==> config.mk <==
export PLATFORM = asap7
export DESIGN_NAME = nand_gate
export DESIGN_NICKNAME = d
export VERILOG_FILES = /design/src/rtl/nand_gate_pkg.sv /design/src/rtl/nand_gate_core.sv /design/src/rtl/nand_gate.sv
export SDC_FILE = /design/constraint.sdc
export NUM_CORES = 1
export LEC_CHECK = 0
export BUFFER_PORTS_ARGS = -buffer_cell BUFx4_ASAP7_75t_R
export CELL_PAD_IN_SITES_DETAIL_PLACEMENT = 1
export CELL_PAD_IN_SITES_GLOBAL_PLACEMENT = 2
export CORE_ASPECT_RATIO = 1.1
export CORE_MARGIN = 2
export CORE_UTILIZATION = 39
export CORNER = WC
export DETAILED_ROUTE_END_ITERATION = 8
export PLACE_DENSITY = 0.84
export SYNTH_ARGS = -nofsm -noshare
export SYNTH_HDL_FRONTEND = slang
export SYNTH_HIERARCHICAL = 1
export SYNTH_MINIMUM_KEEP_SIZE = 0
export SYNTH_SLANG_ARGS = --single-unit
==> constraint.sdc <==
# times in ps, capacitances in fF
create_clock -name clk -period 890 [get_ports clk]
set_input_delay 178 -clock clk [delete_from_list [all_inputs] [get_ports clk]]
set_output_delay 178 -clock clk [all_outputs]
set_load 2 [all_outputs]
==> src/rtl/nand_gate_pkg.sv <==
`default_nettype none
// ============================================================================
// Module      : nand_gate_pkg
// Description : Shared defaults and reset constant for the NAND gate block.
// Revision    : 1.0 - initial release
// ============================================================================
package nand_gate_pkg;

    // Default operand width
    localparam int DEFAULT_WIDTH = 1;

    // Default change-counter width
    localparam int DEFAULT_CNT_W = 16;

    // Reset value of y_q: NAND of all-zero operands, i.e. all ones.
    // Sized to the widest legal operand and sliced down by the user.
    localparam logic [63:0] Y_Q_RST_VAL = '1;

endpackage : nand_gate_pkg
`default_nettype wire

==> src/rtl/nand_gate_core.sv <==
`default_nettype none
// ============================================================================
// Module      : nand_gate_core
// Description : Purely combinational bitwise NAND of two operands.
// Revision    : 1.0 - initial release
// ============================================================================
module nand_gate_core #(
    parameter int WIDTH = 1
) (
    input  logic [WIDTH-1:0] a,
    input  logic [WIDTH-1:0] b,
    output logic [WIDTH-1:0] y
);

    // Bitwise NAND; a 0 on either operand bit forces that result bit high
    assign y = ~(a & b);

endmodule : nand_gate_core
`default_nettype wire

==> src/rtl/nand_gate.sv <==
`default_nettype none
// ============================================================================
// Module      : nand_gate
// Description : Bitwise NAND with a registered copy of the result and a
//               saturating counter of clock edges on which the registered
//               result changed.
// Revision    : 1.0 - initial release
// ============================================================================
module nand_gate
    import nand_gate_pkg::*;
#(
    parameter int WIDTH = DEFAULT_WIDTH,
    parameter int CNT_W = DEFAULT_CNT_W
) (
    input  logic             clk,
    input  logic             rst,
    input  logic [WIDTH-1:0] a,
    input  logic [WIDTH-1:0] b,
    input  logic             clr,
    output logic [WIDTH-1:0] y,
    output logic [WIDTH-1:0] y_q,
    output logic [CNT_W-1:0] chg_cnt
);

    localparam logic [WIDTH-1:0] Y_Q_RST = Y_Q_RST_VAL[WIDTH-1:0];
    localparam logic [CNT_W-1:0] CNT_MAX = '1;

    logic [WIDTH-1:0] y_q_d;
    logic [CNT_W-1:0] chg_cnt_d;
    logic [CNT_W-1:0] chg_cnt_q;
    logic             y_changed;

    nand_gate_core #(
        .WIDTH (WIDTH)
    ) u_core (
        .a (a),
        .b (b),
        .y (y)
    );

    // Next-state: load the NAND result; count changes, clear wins, never wrap
    always_comb begin
        y_q_d     = y;
        y_changed = (y_q_d != y_q);
        chg_cnt_d = chg_cnt_q;
        if (clr) begin
            chg_cnt_d = '0;
        end else if (y_changed && (chg_cnt_q != CNT_MAX)) begin
            chg_cnt_d = chg_cnt_q + 1'b1;
        end
    end

    // State registers; reset drops any pending increment immediately
    always_ff @(posedge clk or posedge rst) begin
        if (rst) begin
            y_q       <= Y_Q_RST;
            chg_cnt_q <= '0;
        end else begin
            y_q       <= y_q_d;
            chg_cnt_q <= chg_cnt_d;
        end
    end

    assign chg_cnt = chg_cnt_q;

endmodule : nand_gate
`default_nettype wire

==> impl_metrics.py <==
metrics = {
    "layout": {
        "instances_no_fill": 201,
        "multi_input_area_um2": 8.25,
        "regArea_um2": 6.44,
        "area_growth_pct": 26.7,
        "diodes": 0,
        "final_layout_size_suffix_gt1_share_pct": 32.7,
        "fillers": 292,
        "final_nets": 159,
    },
    "hold_path": {
        "min_path_type": "reg -> reg",
    },
    "cts": {
        "postCtsHoldBufs": 0,
        "cts_resized": 0,
        "clockRootBuffer": "BUFx2",
        "htree_levels": 1,
        "cts_setup_buffers": 0,
        "cts_buffer_depth": 2,
        "cts_tree": "done",
        "clkLatencyLatePin_ps": 66,
        "cts_made_buffers": 3,
        "path_clk_slew_ps": 47,
        "cts.sink_count": 17,
    },
    "routing": {
        "wl_per_cell_um": 1.75,
        "avgViaCountPerCell": 5.74,
        "vias": 1154,
        "dr.pass1.iters": 2,
        "drc_errors": 0,
        "drtAntennaViolNets": 0,
        "routed_wl_um": 352,
        "drt_iter0_markers": 18,
    },
    "synth": {
        "synthSimpleGateAreaFrac_pct": 34.2,
        "synth.cell_area_um2": 16.0,
        "synth-seq-area-share_pct": 40.3,
        "synth_xor_area_share_pct": 2.00,
        "synth-seq-cells": 17,
        "synth.distinct_cells": 27,
        "syn_inst": 114,
        "synth.avg_cell_area_um2": 0.140,
        "synth_compound_area_share_pct": 15.3,
        "synth_fa_ha_area_share_pct": 0,
        "synth_comb_area_leader": "simple AND/OR/NAND/NOR gates",
        "yosysWarnings": 33,
    },
    "power": {
        "powerDensity_nw_per_um2": 1190,
        "power_frac_seq_pct": 44.3,
        "leakagePower_nw": 227,
        "p_comb_share_pct": 17.6,
        "worst_ir_drop_vdd_v": 0.000334,
        "cellInternalPower_mw": 0.0156,
        "p_sw_share_pct": 34.2,
        "power_mw": 0.0241,
        "pwr-share-clk_pct": 38.1,
        "p_sw_mw": 0.00823,
    },
    "sta": {
        "tightestPinTransition_ps": 198,
        "finClkSkew_ps": 5.39,
        "setup_violations": 0,
        "finalHoldViolCount": 0,
        "fmax_mhz": 2080,
        "post-route-min-period_ps": 481,
        "drv_slew": 0,
        "rsz0062_at_grt": "false",
        "slew_headroom_pct": 38.2,
        "tns_ps": 0,
        "finalCritPeriodShare_pct": 54.1,
    },
    "worst_setup_path": {
        "critPathArrivalTime_ps": 523,
        "path_class": "reg -> reg",
        "critPathMaxFanout": 14,
        "worst-endpoint-required_ps": 931,
        "startpoint_type": "register",
        "cp-end-kind": "register",
    },
    "floorplanning": {
        "ios": 23,
        "start_util_pct": 40.8,
        "coreArea_um2": 39.2,
        "rows": 24,
        "die_area_um2": 108,
        "die_w_um": 10.1,
        "chipHeight_um": 10.7,
    },
    "grt": {
        "grt_usage_pct": 4.14,
        "grt-ovfl-total": 0,
        "grt_pass1_vias": 1148,
        "grt_max_degree": 18,
        "grt_pass1_wl_um": 552,
    },
    "run_status": {
        "status": "finished, final reports clean",
    },
    "place": {
        "gp_congestion": 0.487,
        "dpl.cell_count": 197,
        "io_buffers": 22,
        "dp_hpwl_um": 276,
    },
    "flow_run": {
        "cap_violations": 0,
    },
}
cell type report:
type | count | area share (%)
multi-input cells | 73 | 40.7
repair buffers | 23 | 11.4
flip-flops and latches | 17 | 31.8
inverters | 19 | 4.10
tie cells | 17 | 3.67
clock buffers | 4 | 1.44
well taps | 48 | 6.90
Yosys cell counts, drive strengths merged:
cell type | n | area (um^2)
INV | 19 | 0.831
DFFASRHQN | 17 | 6.44
AND3 | 13 | 1.21
AO21 | 11 | 0.962
OR4 | 8 | 0.846
NAND2 | 6 | 0.583
NOR2 | 6 | 0.525
OR3 | 5 | 0.437
AO31 | 4 | 0.933
BUF | 4 | 0.437
NOR3 | 4 | 0.642
AND5 | 3 | 0.350
OR2 | 3 | 0.292
AND2 | 2 | 0.175
AOI21 | 2 | 0.233
NAND3 | 1 | 0.292
OA21 | 1 | 0.102
OA31 | 1 | 0.219
OR5 | 1 | 0.131
TIEHI | 1 | 0.0437
XNOR2 | 1 | 0.160
XOR2 | 1 | 0.160
power groups by stage:
| stage | clock (mW) | sequential (mW) | combinational (mW) |
|---|---|---|---|
| CTS | 0.00931 | 0.0107 | 0.00429 |
| floorplan | 0 | 0.0110 | 0.00295 |
| detailed placement | 0 | 0.0110 | 0.00428 |
| global placement | 0 | 0.0110 | 0.00423 |
| global route | 0.00985 | 0.0107 | 0.00452 |
| finish | 0.00919 | 0.0107 | 0.00424 |
through the flow:
step,setup slack [ps],hold WS (ps),area [um^2],util (%)
3_5_place_dp,398,107,20.0,51.0
5_1_grt,392,113,20.3,51.7
3_3_place_gp,405,103,20.0,51.0
2_1_floorplan,445,95.9,16.7,-
4_1_cts,406,108,20.3,51.7
6_report,409,106,20.3,51.7
critical path, cell delays in order, from the launching register on:
cell and delay [ps]:
DFFASRHQNx1 115, OR4x1 102, OR4x1 134, NAND3x2 53, AND3x2 49
placed cells by master, fill, tap and decap left out:
master       netlist  layout
BUFx4              0      22
INVx1             19      19
DFFASRHQNx1       17      17
TIEHIx1            1      17
AO21x1            11      11
AND3x1             8       8
OR4x1              6       6
NOR2x1             6       6
NAND2x1            5       5
AND3x2             5       5
OR3x1              5       5
BUFx2              2       5
NOR3x1             4       4
AO31x2             4       4
AND5x1             3       3
OR4x2              2       2
AOI21x1            2       2
OR2x2              2       2
AND2x2             2       2
XNOR2x2            1       1
XOR2x2             1       1
NAND3x2            1       1
OA21x2             1       1
OR5x2              1       1
OR2x4              1       1
OA31x2             1       1
NAND2x2            1       1
state kept, by name (all words and copies together), names as in the netlist:
name	count
chg_cnt	16
y_q	1
kinds of logic after synthesis:
group                     after synthesis
other                                   1
buffers and inverters                  23
DFF                                    17
AOI/OAI and AO/OA                      19
xor gates and xnor gates                2
and+or+nand+nor                        52
path summary, 6_finish.rpt:
check / from / endpoint / slack [ps] / cells past startpoint
max reg2reg: chg_cnt[1] / chg_cnt[4] / 409 / 4
min reg2reg: chg_cnt[14] / chg_cnt[14] / 106 / 1
max in group asynchronous: rst / y_q / 656 / 3
min: chg_cnt[14] / chg_cnt[14] / 106 / 1
min in group asynchronous: rst / chg_cnt[0] / 166 / 3
max: chg_cnt[1] / chg_cnt[4] / 409 / 4
per-layer routing:
layer,vias up,wire length (um),global-route usage (%)
M1,452,-,-
M2,635,128,8.15
M3,51,177,8.18
M4,16,30,1.90
M5,0,15,1.95
M6,0,0,0
M7,-,0,0
Note: power is estimated with default switching activity, not from simulation.
